$ cat src/rtl/fpu_issue_queue.sv
// FIFO issue queue in front of the FPU: buffers command/operand requests,
// drops illegal commands with a one-cycle error pulse, and supports flush.
module fpu_issue_queue #(
  parameter int bitness = 32,
  parameter int DEPTH   = 4,
  parameter int CNT_W   = $clog2(DEPTH + 1)
) (
  input  logic               clock,
  input  logic               reset,
  input  logic               flush,
  input  logic               in_valid,
  output logic               in_ready,
  input  logic [3:0]         in_command,
  input  logic [bitness-1:0] in_data_a,
  input  logic [bitness-1:0] in_data_b,
  output logic               input_rdy,
  input  logic               input_ack,
  output logic [bitness-1:0] data_a,
  output logic [bitness-1:0] data_b,
  output logic [3:0]         command,
  output logic [CNT_W-1:0]   count,
  output logic               cmd_error
);

  localparam int PTR_W = $clog2(DEPTH);

  logic [3:0]         mem_cmd_r [DEPTH];
  logic [bitness-1:0] mem_a_r   [DEPTH];
  logic [bitness-1:0] mem_b_r   [DEPTH];

  logic [PTR_W-1:0] wp_r;
  logic [PTR_W-1:0] rp_r;
  logic [CNT_W-1:0] count_r;
  logic             cmd_error_r;

  logic push_s;
  logic pop_s;
  logic illegal_s;
  logic [CNT_W-1:0] count_nxt_s;

  // Only add, sub, mul and div are accepted by the FPU.
  function automatic logic cmd_legal(input logic [3:0] cmd);
    return (cmd <= 4'd3);
  endfunction

  // Handshake decode from registered occupancy; no input-to-output bypass.
  always_comb begin
    in_ready  = (count_r != CNT_W'(DEPTH));
    input_rdy = (count_r != {CNT_W{1'b0}});
    push_s    = in_valid && in_ready && cmd_legal(in_command);
    illegal_s = in_valid && in_ready && !cmd_legal(in_command);
    pop_s     = input_rdy && input_ack;
  end

  // Occupancy next-state: simultaneous push and pop leave count unchanged.
  always_comb begin
    count_nxt_s = count_r;
    case ({push_s, pop_s})
      2'b10:   count_nxt_s = count_r + CNT_W'(1);
      2'b01:   count_nxt_s = count_r - CNT_W'(1);
      default: count_nxt_s = count_r;
    endcase
  end

  // Pointer, occupancy and error-pulse registers; reset beats flush beats traffic.
  always_ff @(posedge clock) begin
    if (reset) begin
      wp_r        <= {PTR_W{1'b0}};
      rp_r        <= {PTR_W{1'b0}};
      count_r     <= {CNT_W{1'b0}};
      cmd_error_r <= 1'b0;
    end else if (flush) begin
      wp_r        <= {PTR_W{1'b0}};
      rp_r        <= {PTR_W{1'b0}};
      count_r     <= {CNT_W{1'b0}};
      cmd_error_r <= 1'b0;
    end else begin
      if (push_s) begin
        wp_r <= wp_r + PTR_W'(1);
      end else begin
        wp_r <= wp_r;
      end
      if (pop_s) begin
        rp_r <= rp_r + PTR_W'(1);
      end else begin
        rp_r <= rp_r;
      end
      count_r     <= count_nxt_s;
      cmd_error_r <= illegal_s;
    end
  end

  // Entry storage is not reset; a push coinciding with flush or reset is discarded.
  always_ff @(posedge clock) begin
    if (push_s && !flush && !reset) begin
      mem_cmd_r[wp_r] <= in_command;
      mem_a_r[wp_r]   <= in_data_a;
      mem_b_r[wp_r]   <= in_data_b;
    end
  end

  // Head entry presented straight from storage at the read pointer.
  always_comb begin
    command   = mem_cmd_r[rp_r];
    data_a    = mem_a_r[rp_r];
    data_b    = mem_b_r[rp_r];
    count     = count_r;
    cmd_error = cmd_error_r;
  end

endmodule

$ cat config.mk
export PLATFORM = asap7
export DESIGN_NAME = fpu_issue_queue
export DESIGN_NICKNAME = d
export VERILOG_FILES = /design/src/rtl/fpu_issue_queue.sv
export SDC_FILE = /design/constraint.sdc
export NUM_CORES = 1
export LEC_CHECK = 0
export ABC_AREA = 1
export BUFFER_PORTS_ARGS = -buffer_cell BUFx2_ASAP7_75t_R
export CAP_MARGIN = 25
export CORE_MARGIN = 1
export CORE_UTILIZATION = 48
export CORNER = TC
export CTS_CLUSTER_DIAMETER = 50
export DETAILED_ROUTE_END_ITERATION = 16
export GPL_ROUTABILITY_DRIVEN = 0
export PLACE_DENSITY = 0.69
export SKIP_CTS_REPAIR_TIMING = 1
export SYNTH_ARGS = -nofsm -noshare
export SYNTH_HDL_FRONTEND = slang
export SYNTH_SLANG_ARGS = --single-unit
$ cat constraint.sdc
# times in ps, capacitances in fF
create_clock -name clock -period 470 [get_ports clock]
set_input_delay 94 -clock clock [delete_from_list [all_inputs] [get_ports clock]]
set_output_delay 94 -clock clock [all_outputs]
set_load 10 [all_outputs]
$ cat asap7_excerpts/config.mk
# From asap7/config.mk (excerpt)
# The design's config.mk overrides what is set with ?=.
export DONT_USE_CELLS          = *x1p*_ASAP7* *xp*_ASAP7*
export DONT_USE_CELLS          += SDF* ICG*
export IO_PLACER_H             ?= M4
export IO_PLACER_V             ?= M5
export MIN_ROUTING_LAYER       ?= M2
export MIN_CLK_ROUTING_LAYER   ?= M4
export MAX_ROUTING_LAYER       ?= M7
$ cat asap7_excerpts/tech.lef
# From asap7/lef/asap7_tech_1x_201209.lef (excerpt)
LAYER M2
  TYPE ROUTING ;
  DIRECTION HORIZONTAL ;
  WIDTH 0.018 ;
  PITCH 0.045 0.036 ;
END M2
LAYER M3
  TYPE ROUTING ;
  DIRECTION VERTICAL ;
  PITCH 0.036 ;
  WIDTH 0.018 ;
END M3
LAYER M4
  TYPE ROUTING ;
  DIRECTION HORIZONTAL ;
  PITCH 0.048 ;
  WIDTH 0.024 ;
END M4
LAYER M5
  TYPE ROUTING ;
  DIRECTION VERTICAL ;
  PITCH 0.048 ;
  WIDTH 0.024 ;
END M5
LAYER M6
  TYPE ROUTING ;
  DIRECTION HORIZONTAL ;
  PITCH 0.064 ;
  WIDTH 0.032 ;
END M6
LAYER M7
  TYPE ROUTING ;
  DIRECTION VERTICAL ;
  PITCH 0.064 ;
  WIDTH 0.032 ;
  TYPE ROUTING ;
  DIRECTION VERTICAL ;
END M7
# From asap7/lef/asap7sc7p5t_28_R_1x_220121a.lef (excerpt)
SITE asap7sc7p5t
  CLASS CORE ;
  SIZE 0.054 BY 0.270 ;
END asap7sc7p5t
$ cat asap7_excerpts/setRC.tcl
# From asap7/setRC.tcl (excerpt)
# kohm/um and fF/um, for estimates until the routed wires are extracted.
set_layer_rc -layer M2 -resistance 4.62311E-02 -capacitance 1.84542E-01
set_layer_rc -layer M3 -resistance 3.63251E-02 -capacitance 1.53955E-01
set_layer_rc -layer M4 -resistance 2.03083E-02 -capacitance 1.89434E-01
set_layer_rc -layer M5 -resistance 1.93005E-02 -capacitance 1.71593E-01
set_layer_rc -layer M6 -resistance 1.18619E-02 -capacitance 1.76146E-01
set_layer_rc -layer M7 -resistance 1.25311E-02 -capacitance 1.47030E-01
set_wire_rc -signal -resistance 3.23151E-02 -capacitance 1.73323E-01
set_wire_rc -clock -resistance 5.13971E-02 -capacitance 1.44549E-01
$ cat asap7_excerpts/cells.lib
/* An excerpt, not the whole library; the values are those that the flow read. It holds, for a
   selection of cell families, the type with the most total area after synthesis of the first run.
   Some cells of the worst setup path after synthesis of the first run are included. Delay tables
   are given for some arcs of that path, cut to the rows and columns near its slews and loads. Of an
   arc's conditions, only those that set its delay on the path are kept. The other tables are
   samples, cut to their first index points. All files have the units and conditions of the first.
   Other cells, attributes and tables are omitted. */
/* asap7/lib/NLDM/asap7sc7p5t_AO_RVT_TT_nldm_211120.lib.gz */
library (asap7sc7p5t_AO_RVT_TT_nldm_211120) {
  delay_model : table_lookup;
  capacitive_load_unit (1,ff);
  leakage_power_unit : "1pW";
  time_unit : "1ps";
  voltage_unit : "1V";
  nom_temperature : 25;
  nom_voltage : 0.7;
  operating_conditions (PVT_0P7V_25C) {
    process : 1;
    temperature : 25;
    voltage : 0.7;
  }
  lu_table_template (delay_template_7x7_x1) {
    variable_1 : input_net_transition;
    variable_2 : total_output_net_capacitance;
  }
  power_lut_template (power_template_7x7_x1) {
    variable_1 : input_transition_time;
    variable_2 : total_output_net_capacitance;
  }
  cell (AO21x1_ASAP7_75t_R) {
    area : 0.08748;
    leakage_power () {
      value : 121.333;
    }
    pin (Y) {
      direction : output;
      function : "(A1 * A2) + (B)";
      max_capacitance : 46.08;
      timing () {
        related_pin : "B";
        timing_sense : positive_unate;
        timing_type : combinational;
        when : "(!A1 * A2)";
        cell_fall (delay_template_7x7_x1) {
          index_1 ("5, 10, 20, 40");
          index_2 ("0.72, 1.44");
          values ( \
            "20.81, 23.8612", \
            "22.0584, 25.1099", \
            "24.6174, 27.6486", \
            "28.9417, 32.0751" \
          );
        }
      }
      internal_power () {
        related_pin : "B";
        when : "(!A1 * !A2)";
        rise_power (power_template_7x7_x1) {
          index_1 ("5, 10, 20");
          index_2 ("0.72, 1.44");
          values ( \
            "0.101072, 0.105126", \
            "0.096912, 0.100737", \
            "0.092836, 0.0960597" \
          );
        }
      }
    }
    pin (A1) {
      direction : input;
      capacitance : 0.556025;
    }
    pin (A2) {
      direction : input;
      capacitance : 0.57002;
    }
    pin (B) {
      direction : input;
      capacitance : 0.570737;
    }
  }
}
/* asap7/lib/NLDM/asap7sc7p5t_INVBUF_RVT_TT_nldm_220122.lib.gz */
library (asap7sc7p5t_INVBUF_RVT_TT_nldm_211120) {
  lu_table_template (delay_template_7x7_x1) {
    variable_1 : input_net_transition;
    variable_2 : total_output_net_capacitance;
  }
  cell (BUFx2_ASAP7_75t_R) {
    area : 0.0729;
    pin (Y) {
      direction : output;
      function : "A";
      max_capacitance : 92.16;
      timing () {
        related_pin : "A";
        timing_sense : positive_unate;
        timing_type : combinational;
        cell_fall (delay_template_7x7_x1) {
          index_1 ("20, 40, 80");
          index_2 ("2.88, 5.76, 11.52");
          values ( \
            "26.8191, 32.0155, 41.7962", \
            "33.4216, 38.7057, 48.4234", \
            "42.5447, 48.1008, 57.9234" \
          );
        }
      }
    }
    pin (A) {
      direction : input;
      capacitance : 0.534279;
    }
  }
  cell (INVx1_ASAP7_75t_R) {
    area : 0.04374;
    pin (Y) {
      direction : output;
      function : "!A";
      max_capacitance : 46.08;
      timing () {
        related_pin : "A";
        timing_sense : negative_unate;
        timing_type : combinational;
        cell_fall (delay_template_7x7_x1) {
          index_1 ("10, 20");
          index_2 ("1.44, 2.88, 5.76");
          values ( \
            "10.1596, 14.8368, 24.1492", \
            "13.3743, 18.4017, 27.697" \
          );
        }
      }
    }
    pin (A) {
      direction : input;
      capacitance : 0.619928;
    }
  }
}
/* asap7/lib/NLDM/asap7sc7p5t_OA_RVT_TT_nldm_211120.lib.gz */
library (asap7sc7p5t_OA_RVT_TT_nldm_211120) {
  cell (OAI21x1_ASAP7_75t_R) {
    area : 0.11664;
    leakage_power () {
      value : 140.085;
    }
    pin (Y) {
      direction : output;
      function : "(!A1 * !A2) + (!B)";
      max_capacitance : 46.08;
    }
    pin (A1) {
      direction : input;
      capacitance : 1.1124;
    }
    pin (A2) {
      direction : input;
      capacitance : 0.952497;
    }
    pin (B) {
      direction : input;
      capacitance : 1.25069;
    }
  }
}
/* asap7/lib/NLDM/asap7sc7p5t_SEQ_RVT_TT_nldm_220123.lib */
library (asap7sc7p5t_SEQ_RVT_TT_nldm_220123) {
  power_lut_template (passive_power_template_7x1) {
    variable_1 : input_transition_time;
  }
  cell (DFFHQNx1_ASAP7_75t_R) {
    area : 0.2916;
    leakage_power () {
      value : 229.737;
    }
    pin (QN) {
      direction : output;
      function : "IQN";
      max_capacitance : 46.08;
    }
    pin (CLK) {
      direction : input;
      capacitance : 0.474736;
      internal_power () {
        when : "(!D * !QN)";
        fall_power (passive_power_template_7x1) {
          index_1 ("5, 10");
          values ( \
            "0.573837, 0.570405" \
          );
        }
      }
    }
    pin (D) {
      direction : input;
      capacitance : 0.558822;
    }
    ff (IQN,IQNN) {
      clocked_on : "CLK";
      next_state : "!D";
    }
  }
}
/* asap7/lib/NLDM/asap7sc7p5t_SIMPLE_RVT_TT_nldm_211120.lib.gz */
library (asap7sc7p5t_SIMPLE_RVT_TT_nldm_211120) {
  lu_table_template (delay_template_7x7_x1) {
    variable_1 : input_net_transition;
    variable_2 : total_output_net_capacitance;
  }
  cell (NAND2x1_ASAP7_75t_R) {
    area : 0.08748;
    leakage_power () {
      value : 91.2355;
    }
    pin (Y) {
      direction : output;
      function : "(!A) + (!B)";
      max_capacitance : 46.08;
      timing () {
        related_pin : "A";
        timing_sense : negative_unate;
        timing_type : combinational;
        cell_rise (delay_template_7x7_x1) {
          index_1 ("10, 20, 40");
          index_2 ("5.76, 11.52");
          values ( \
            "32.3863, 55.2153", \
            "36.0576, 58.8838", \
            "43.7216, 66.2966" \
          );
        }
      }
    }
    pin (A) {
      direction : input;
      capacitance : 0.990183;
    }
    pin (B) {
      direction : input;
      capacitance : 0.990331;
    }
  }
}
### The excerpt's cells in the synthesized netlist of the first run

Cells by type
* DFFHQNx1: count 282, area 82.231 um2
* AO21x1: count 405, area 35.429 um2
* NAND2x1: count 273, area 23.882 um2
* OAI21x1: count 138, area 16.096 um2
* BUFx2: count 100, area 7.290 um2
* INVx1: count 143, area 6.255 um2
* types not in the excerpt (19): count 280, area 27.192 um2
* all cells: count 1621, area 198.375 um2

### Slew, load and delay along the worst setup path after synthesis of the first run

No wires, ideal clock.

* path kind: reg2out
* clock arrival at the launching flip-flop: 0.0 ps

Arcs
* DFFHQNx1: arc CLK to QN, transitions rise to rise, input transition 0.0 ps, load 0.53 fF, arc delay 43.9 ps, arrival at the output 43.9 ps
* BUFx2: arc A to Y, transitions rise to rise, input transition 16.1 ps, load 3.29 fF, arc delay 25.1 ps, arrival at the output 69.0 ps
* INVx1: arc A to Y, transitions rise to fall, input transition 18.5 ps, load 2.67 fF, arc delay 17.1 ps, arrival at the output 86.2 ps
* BUFx2: arc A to Y, transitions fall to fall, input transition 21.4 ps, load 5.63 fF, arc delay 32.3 ps, arrival at the output 118.4 ps
* BUFx2: arc A to Y, transitions fall to fall, input transition 23.4 ps, load 5.71 fF, arc delay 33.0 ps, arrival at the output 151.5 ps
* AO21x1: arc B to Y, transitions fall to fall, input transition 23.7 ps, load 0.57 fF, arc delay 24.8 ps, arrival at the output 176.3 ps
* AO21x1: arc B to Y, transitions fall to fall, input transition 9.1 ps, load 0.95 fF, arc delay 22.8 ps, arrival at the output 199.1 ps
* NAND2x1: arc A to Y, transitions fall to rise, input transition 11.6 ps, load 10.00 fF, arc delay 49.8 ps, arrival at the output 248.9 ps

* arrival time: 248.9 ps
* required time: 376.0 ps
* path slack: 127.1 ps

==> flow_summary.json, run 1 <==
{
  "clk_pin_slew_ps": 16,
  "critPathBufInv": 3,
  "grt_pass1_vias": 13170,
  "fin_nets": 1767,
  "hpwl_mm": 2.435,
  "cpMostUsedCell": "AO21x1",
  "die_w_um": 22.33,
  "p_switching_uw": 584.7,
  "rows": 74,
  "io_buffers": 146,
  "core_area_sq_um": 404.6,
  "first_iter_violations": 229,
  "hold_depth": 2,
  "min_from": "in_data_a[8]",
  "drive_gt1_share_pct": 18.72,
  "grt_pass1_wl_mm": 6.731,
  "p_sw_share_pct": 30.80,
  "stdcell_count": 1863,
  "hold_end": "mem_a_r[1][8]",
  "seqPwrFrac_pct": 43.5,
  "r2r_start": "count[0]",
  "ant_nets": 0,
  "dp_slack_ps": 80.94,
  "wl_per_cell_um": 2.305,
  "crit_path_cell_trace": "INVx4 -> BUFx6f -> AO21x1 -> AO21x1 -> NAND2x1 -> BUFx2",
  "syn_area_sq_um": 198.4,
  "grt_usage_pct": 10.27,
  "ys_seq_area_share_pct": 41.45,
  "clock_latency_ps": 95,
  "criticalPathCategory": "reg -> out",
  "tightest_slew_ps": 212.3,
  "pwr-share-clk_pct": 30.8,
  "path_max_fanout": 39,
  "outcome": "finished, violations left",
  "vdd_drop_max_uv": 2917,
  "r2r_end": "mem_b_r[2][30]",
  "via_per_inst": 7.603,
  "cp-start-kind": "flop",
  "p_comb_share_pct": 25.6,
  "cp_top_family": "buffers and inverters",
  "final_hold_viol_count": 0,
  "wl_mm": 4.295,
  "power.internal_mw": 1.314,
  "p_leak_nw": 199.6,
  "slew_headroom_pct": 33.65,
  "violations": "setup timing",
  "fin_setup_tns_ps": -3.636,
  "fin_crit_ps": 472.7,
  "n_antenna_cell": 0,
  "syn_to_final_growth_pct": 7.989,
  "cap_viol_max_count": 0,
  "io_pins": 147,
  "required_ps": 376,
  "remaining_drc_errors": 0,
  "grt_overflow_total": 0,
  "synth_cells": 1621,
  "design_area_sq_um": 214.2,
  "cts_buffers": 36,
  "first_pass_iters": 3,
  "grt_max_degree": 121,
  "rrSetupSlack_ps": 107,
  "htreeDepth": 2,
  "dp.cells": 1804,
  "synth.ff_latch_count": 282,
  "cts_sinks": 282,
  "worst_slack_ps": -2.685,
  "syn_nets": 1694,
  "cts_tree": "built",
  "cts_root_buf": "BUFx4",
  "initial_core_util_pct": 49.03,
  "clock_path_buffers": 3,
  "power_density_nw_per_um2": 8863,
  "num_vias": 14160,
  "setup_viol": 2,
  "crit_slowest_cell": "DFFHQNx3",
  "post-route-util_pct": 52.95,
  "rsz0062_at_grt": "false",
  "yosysWarnings": 1,
  "max_clock_freq_ghz": 2.116,
  "placed_cell_area_sq_um": 205.3,
  "fp.dieH_um": 22.33,
  "die_area_sq_um": 498.6,
  "hp-class": "in -> reg",
  "cpPeakStageDelay_ps": 74,
  "synth_cell_type_count": 25,
  "drv_slew": 0,
  "r2r_cells": 7,
  "fin_skew_ps": 4.309,
  "fin_crit_sh_pct": 100.6,
  "end_kind": "primary output",
  "crit_arrival_ps": 379,
  "syn_avg_cell_area_sq_um": 0.1224
}
[cells in the final DEF, fill, tap and decap left out, drive strengths merged]
cell type  synthesis  routed
AO21             405     405
DFFHQN           282     282
NAND2            276     276
BUF              137     230
INV              148     149
OAI21            138     138
OR3              133     133
OA21              66      66
NOR2              12      12
AOI21              9       9
AND3               5       5
AND2               5       5
OR4                1       1
XNOR2              1       1
OR2                1       1
NOR3               1       1
NAND3              1       1
[worst max path at each step]
stage / end / depth (start not counted) / startpoint
2_1_floorplan: data_a[11] / 7 / flop
3_3_place_gp: mem_a_r[0][23] / 9 / in_command[2]
3_5_place_dp: mem_a_r[0][29] / 9 / in_command[2]
4_1_cts: data_a[11] / 5 / flop
5_1_grt: data_a[5] / 6 / flop
6_report: data_b[14] / 6 / flop
[stage by stage]
stage                     power [mW]  hold WS, ps
final                          1.899        21.95
after global routing           1.949        12.32
after CTS                      1.906        16.97
after detailed placement       1.336        50.76
after global placement         1.334        50.16
after floorplan                1.249        49.08
[metal layers]
layer | wire, um | vias up | track usage, %
M7 | 0 | - | 0
M5 | 132 | 0 | 2.693
M2 | 1723 | 7706 | 24.86
M1 | - | 5503 | -
M6 | 0 | 0 | 0
M4 | 396 | 135 | 2.232
M3 | 2042 | 820 | 20.29
[final cells by class]
class / count / area [sq um]
Clock inverter: 1 / 0.1166
Multi-Input combinational cell: 1054 / 98.09
Clock buffer: 58 / 8.427
Fill cell: 2154 / 190.4
Inverter: 148 / 6.707
Sequential cell: 282 / 82.27
Tap cell: 148 / 4.316
Timing Repair Buffer: 172 / 14.29
[synthesized netlist by cell type, drive strengths merged]
cell type / n / area (sq um)
AND2: 5 / 0.4957
AND3: 5 / 0.4374
AO21: 405 / 35.43
AOI21: 9 / 1.050
BUF: 137 / 11.50
DFFHQN: 282 / 82.23
INV: 148 / 6.546
NAND2: 276 / 24.32
NAND3: 1 / 0.1604
NOR2: 12 / 1.225
NOR3: 1 / 0.1604
OA21: 66 / 6.736
OAI21: 138 / 16.10
OR2: 1 / 0.08748
OR3: 133 / 11.63
OR4: 1 / 0.1021
XNOR2: 1 / 0.1604
[logic make-up (layout without fill, tap and decap cells)]
group | Yosys count | after routing | synth area share [%]
AND/OR/NAND/NOR | 435 | 435 | 19.47
flip-flops | 282 | 282 | 41.45
buffers and inverters | 285 | 379 | 9.099
AO/OA/AOI/OAI | 618 | 618 | 29.90
XOR/XNOR | 1 | 1 | 0.08085
[state kept, by name, summed over array words and instances, names as in the netlist, named ones only]
signal     flops
cmd_error      1
count          3
mem_a_r      128
mem_b_r      128
mem_cmd_r     16
rp_r           2
wp_r           2
[worst reg2reg max path, stage delays in order, from the launching register on]
cell and delay, ps:
DFFHQNx1 70, NAND2x2 17, OAI21x1 23, NOR2x2 27, AND2x4 41, BUFx6f 58, AO21x1 99, NAND2x1 14
[power groups by stage]
stage | Clock, mW | Combinational [mW] | Sequential [mW]
after detailed placement | 0 | 0.487 | 0.849
after global placement | 0 | 0.486 | 0.848
after floorplan | 0 | 0.404 | 0.845
after CTS | 0.591 | 0.488 | 0.827
final | 0.585 | 0.487 | 0.826
after global routing | 0.616 | 0.504 | 0.828
(Power assumes the default switching activity.)
==> run 2: changes to the inputs <==
clock period = 605 ps   (was 470 ps; I/O delays follow)
==> flow_summary.json, run 2 (same netlist as run 1, synthesis figures left out) <==
{
  "outcome": "finished clean",
  "crit_arrival_ps": 391,
  "io_pins": 147,
  "power_density_nw_per_um2": 7000,
  "crit_slowest_cell": "DFFHQNx2",
  "drive_gt1_share_pct": 18.67,
  "cts_root_buf": "BUFx4",
  "mostFrequentLayoutCell": "AO21x1",
  "hold_end": "mem_a_r[1][8]",
  "power.internal_mw": 1.033,
  "die_w_um": 22.33,
  "dp.cells": 1795,
  "fin_nets": 1759,
  "cts_sinks": 282,
  "route.m4.wl_um": 441,
  "crit_path_cell_trace": "INVx2 -> BUFx6f -> AO21x1 -> AO21x1 -> NAND2x1 -> BUFx2",
  "ant_nets": 0,
  "cpPeakStageDelay_ps": 59,
  "grt_usage_pct": 10.42,
  "seqPwrFrac_pct": 43.1,
  "wl_per_cell_um": 2.344,
  "hp-class": "in -> reg",
  "fin_setup_tns_ps": 0,
  "die_area_sq_um": 498.6,
  "fin_crit_ps": 512.2,
  "p_switching_uw": 459.1,
  "clk_pin_slew_ps": 15,
  "stdcell_count": 1862,
  "syn_to_final_growth_pct": 7.468,
  "required_ps": 484,
  "mostFrequentLayoutCells": "AO21x1, DFFHQNx1, NAND2x1",
  "critPathBufInv": 3,
  "rrSetupSlack_ps": 217,
  "criticalPathCategory": "reg -> out",
  "p_comb_share_pct": 25.3,
  "slew_headroom_pct": 30.28,
  "largestRegisters": "mem_a_r x128, mem_b_r x128, mem_cmd_r x16",
  "initial_core_util_pct": 49.03,
  "pwr-share-clk_pct": 31.7,
  "setup_viol": 0,
  "rows": 74,
  "tightest_slew_ps": 223.1,
  "core_area_sq_um": 404.6,
  "grt_overflow_total": 0,
  "p_sw_share_pct": 30.76,
  "r2r_start": "count[1]",
  "clock_path_buffers": 3,
  "rsz0062_at_grt": "false",
  "p_leak_nw": 195.7,
  "drv_slew": 0,
  "remaining_drc_errors": 0,
  "min_from": "in_data_a[8]",
  "wl_m2_mm": 1.757,
  "final_hold_viol_count": 0,
  "cp-start-kind": "flop",
  "htreeDepth": 2,
  "io_buffers": 146,
  "cts_buffers": 37,
  "cpMostUsedCell": "AO21x1",
  "max_clock_freq_ghz": 1.953,
  "grt_pass1_vias": 13360,
  "fp.dieH_um": 22.33,
  "fin_skew_ps": 5.519,
  "via_per_inst": 7.684,
  "dr_wl_m3_mm": 2.053,
  "hold_ws_ps": 47.15,
  "clock_latency_ps": 97,
  "n_antenna_cell": 0,
  "wl_mm": 4.365,
  "hold_depth": 2,
  "grt_max_degree": 137,
  "r2r_end": "mem_b_r[2][23]",
  "cp_top_family": "buffers and inverters",
  "grt_pass1_wl_mm": 6.842,
  "hpwl_mm": 2.355,
  "cap_viol_max_count": 0,
  "end_kind": "primary output",
  "fin_crit_sh_pct": 84.65,
  "path_max_fanout": 36,
  "num_vias": 14310,
  "cts_tree": "built",
  "first_pass_iters": 4,
  "first_iter_violations": 236,
  "vdd_drop_max_uv": 2027,
  "r2r_cells": 8
}
[run 2: changes by cell type in the layout (fill, tap and decap cells not counted), sizes merged]
cell / change
BUF: -1
[run 2: worst max path at each step]
stage | slack (ps) | endpoint | depth (start not counted)
after floorplan | 235 | data_a[11] | 7
after detailed placement | 160 | mem_b_r[2][18] | 9
after CTS | 80 | data_b[20] | 6
final | 93 | data_b[29] | 6
after global placement | 165 | mem_b_r[2][18] | 9
after global routing | 63 | data_b[14] | 6
[run 2: per-stage QoR]
stage | worst slack [ps] | instance area (sq um) | util, % | power [mW]
after floorplan | 235.1 | 198.4 | - | 0.9700
after global placement | 165.0 | 204.1 | 50.44 | 1.037
after detailed placement | 160.0 | 204.1 | 50.44 | 1.039
after CTS | 79.76 | 213.2 | 52.69 | 1.500
after global routing | 62.79 | 213.2 | 52.69 | 1.532
final | 92.85 | 213.2 | 52.69 | 1.492
[run 2: worst reg2reg max path: stages (launching register included)]
cell and delay (ps):
DFFHQNx1 67, NAND2x2 24, OAI21x1 19, NOR2x2 26, AND2x4 65, INVx3 27
BUFx3 65, OR3x1 66, NAND2x1 12
[run 2: layout make-up]
cell class | count | area, sq um
Timing Repair Buffer | 163 | 12.71
Inverter | 148 | 6.678
Clock buffer | 66 | 9.040
Tap cell | 148 | 4.316
Clock inverter | 1 | 0.07290
Multi-Input combinational cell | 1054 | 98.09
Fill cell | 2226 | 191.4
Sequential cell | 282 | 82.27
[run 2: metal layers]
layer	part of all wire, %	track usage [%]
M7	0	0
M6	0	0
M5	2.6	2.405
M4	10	2.618
M3	47	20.33
M2	40	25.52
[run 2: power groups by stage]
stage	sequential [mW]	combinational (mW)	clock, mW
6_report	0.643	0.377	0.472
5_1_grt	0.644	0.391	0.497
4_1_cts	0.643	0.380	0.477
3_5_place_dp	0.660	0.379	0
3_3_place_gp	0.659	0.378	0
2_1_floorplan	0.656	0.314	0
==> run 3: changes to the inputs <==
PLACE_DENSITY = 0.71   (was 0.69)
clock period = 440 ps   (was 605 ps; I/O delays follow)
==> flow_summary.json, run 3 (same netlist as run 1, synthesis figures left out) <==
{
  "clock_latency_ps": 95,
  "rows": 74,
  "syn_to_final_growth_pct": 11.89,
  "final_hold_viol_count": 0,
  "hpwl_mm": 2.521,
  "wl_per_cell_um": 2.419,
  "first_iter_violations": 295,
  "fin_nets": 1782,
  "dr_wl_m3_mm": 2.138,
  "cts_sinks": 282,
  "seqPwrFrac_pct": 41.7,
  "crit_path_cell_trace": "BUFx6f -> BUFx10 -> AO21x1 -> AO21x1 -> NAND2x1 -> BUFx6f",
  "cts_root_buf": "BUFx4",
  "critPathBufInv": 3,
  "grt_usage_pct": 10.46,
  "largestRegisters": "mem_a_r x128, mem_b_r x128, mem_cmd_r x16",
  "criticalPathCategory": "reg -> out",
  "grt_max_degree": 137,
  "crit_slowest_cell": "DFFHQNx3",
  "initial_core_util_pct": 49.03,
  "fin_skew_ps": 4.973,
  "die_area_sq_um": 498.6,
  "power_density_nw_per_um2": 9557,
  "via_per_inst": 7.671,
  "power.internal_mw": 1.479,
  "fin_crit_ps": 437.6,
  "ant_nets": 0,
  "remaining_drc_errors": 0,
  "wl_m2_mm": 1.792,
  "p_comb_share_pct": 27.4,
  "io_buffers": 146,
  "rsz0062_at_grt": "true",
  "fin_crit_sh_pct": 99.45,
  "outcome": "finished clean",
  "hp-class": "in -> reg",
  "drv_slew": 0,
  "route.m4.wl_um": 505,
  "fill_cells": 2151,
  "grt.m2_usage_pct": 25.41,
  "n_antenna_cell": 0,
  "htreeDepth": 2,
  "p_leak_nw": 217.0,
  "wl_mm": 4.552,
  "clock_path_buffers": 3,
  "slew_headroom_pct": 29.04,
  "die_w_um": 22.33,
  "first_pass_iters": 4,
  "final-seq-area_sq_um": 82.27,
  "stdcell_count": 1882,
  "p_switching_uw": 642.4,
  "tightest_slew_ps": 227.1,
  "grt_overflow_total": 0,
  "cts_tree": "built",
  "mostFrequentLayoutCells": "AO21x1, DFFHQNx1, NAND2x1",
  "fp.dieH_um": 22.33,
  "fin_setup_tns_ps": 0,
  "path_max_fanout": 8,
  "mostFrequentLayoutCell": "AO21x1",
  "num_vias": 14440,
  "crit_arrival_ps": 350,
  "grt_util_m4_pct": 2.904,
  "pwr-share-clk_pct": 30.9,
  "cp-start-kind": "flop",
  "use_m3_pct": 20.48,
  "vdd_drop_max_uv": 2713,
  "required_ps": 352,
  "cts_buffers": 36,
  "max_clock_freq_ghz": 2.285,
  "grt_pass1_vias": 13330,
  "dp.cells": 1806,
  "end_kind": "primary output",
  "grt_busiest_layer": "M2",
  "clk_pin_slew_ps": 17,
  "setup_viol": 0,
  "drive_gt1_share_pct": 19.61,
  "p_sw_share_pct": 30.28,
  "io_pins": 147,
  "core_area_sq_um": 404.6,
  "cpPeakStageDelay_ps": 94,
  "cap_viol_max_count": 0,
  "cp_top_family": "flip-flops",
  "multi_input_area_sq_um": 98.09,
  "grt_pass1_wl_mm": 6.875
}
==> run 3: cell types whose count changed in the layout (fill, tap and decap cells not counted), sizes merged <==
cell     before  now
BUF         229  248
CKINVDC       0    1
==> run 3: metrics by stage <==
stage | worst slack (ps) | area (sq um) | utilization (%) | hold slack [ps] | power [mW]
2_1_floorplan | 103.1 | 198.4 | - | 49.08 | 1.334
3_3_place_gp | 65.87 | 205.7 | 50.84 | 50.35 | 1.424
3_5_place_dp | 65.29 | 205.7 | 50.84 | 50.95 | 1.427
4_1_cts | -40.81 | 215.0 | 53.14 | 11.20 | 2.063
5_1_grt | -7.286 | 222.0 | 54.86 | 6.410 | 2.173
6_report | 2.402 | 222.0 | 54.86 | 14.98 | 2.121
==> run 3: power by group through the flow <==
stage / combinational [mW] / sequential [mW] / clock [mW]
after global placement: 0.516 / 0.908 / 0
after CTS: 0.520 / 0.885 / 0.658
after floorplan: 0.431 / 0.903 / 0
after detailed placement: 0.518 / 0.908 / 0
after global routing: 0.600 / 0.887 / 0.686
final: 0.581 / 0.885 / 0.656
==> run 3: cell type report <==
class                      instances  area share, %
timing repair inverter             1        0.03941
timing repair buffer             186          9.518
clock buffer                      62          4.059
clock inverter                     1         0.1445
multi-input combinational       1054          44.19
sequential                       282          37.07
inverter                         148          3.035
tap                              148          1.944
==> run 3: final timing paths <==
check | from | to | slack [ps] | cells after the start
max | flop | data_a[30] | 2 | 6
min | in_data_a[2] | mem_a_r[1][2] | 15 | 2
max reg2reg | count[0] | mem_b_r[2][30] | 92 | 7
min reg2reg | mem_cmd_r[2][3] | mem_cmd_r[2][3] | 51 | 1
==> run 3: layer usage <==
layer | share of wire [%] | vias up
M7 | 0 | -
M6 | 0 | 0
M5 | 2.5 | 0
M4 | 11 | 139
M3 | 47 | 926
M2 | 39 | 7835
M1 | - | 5537
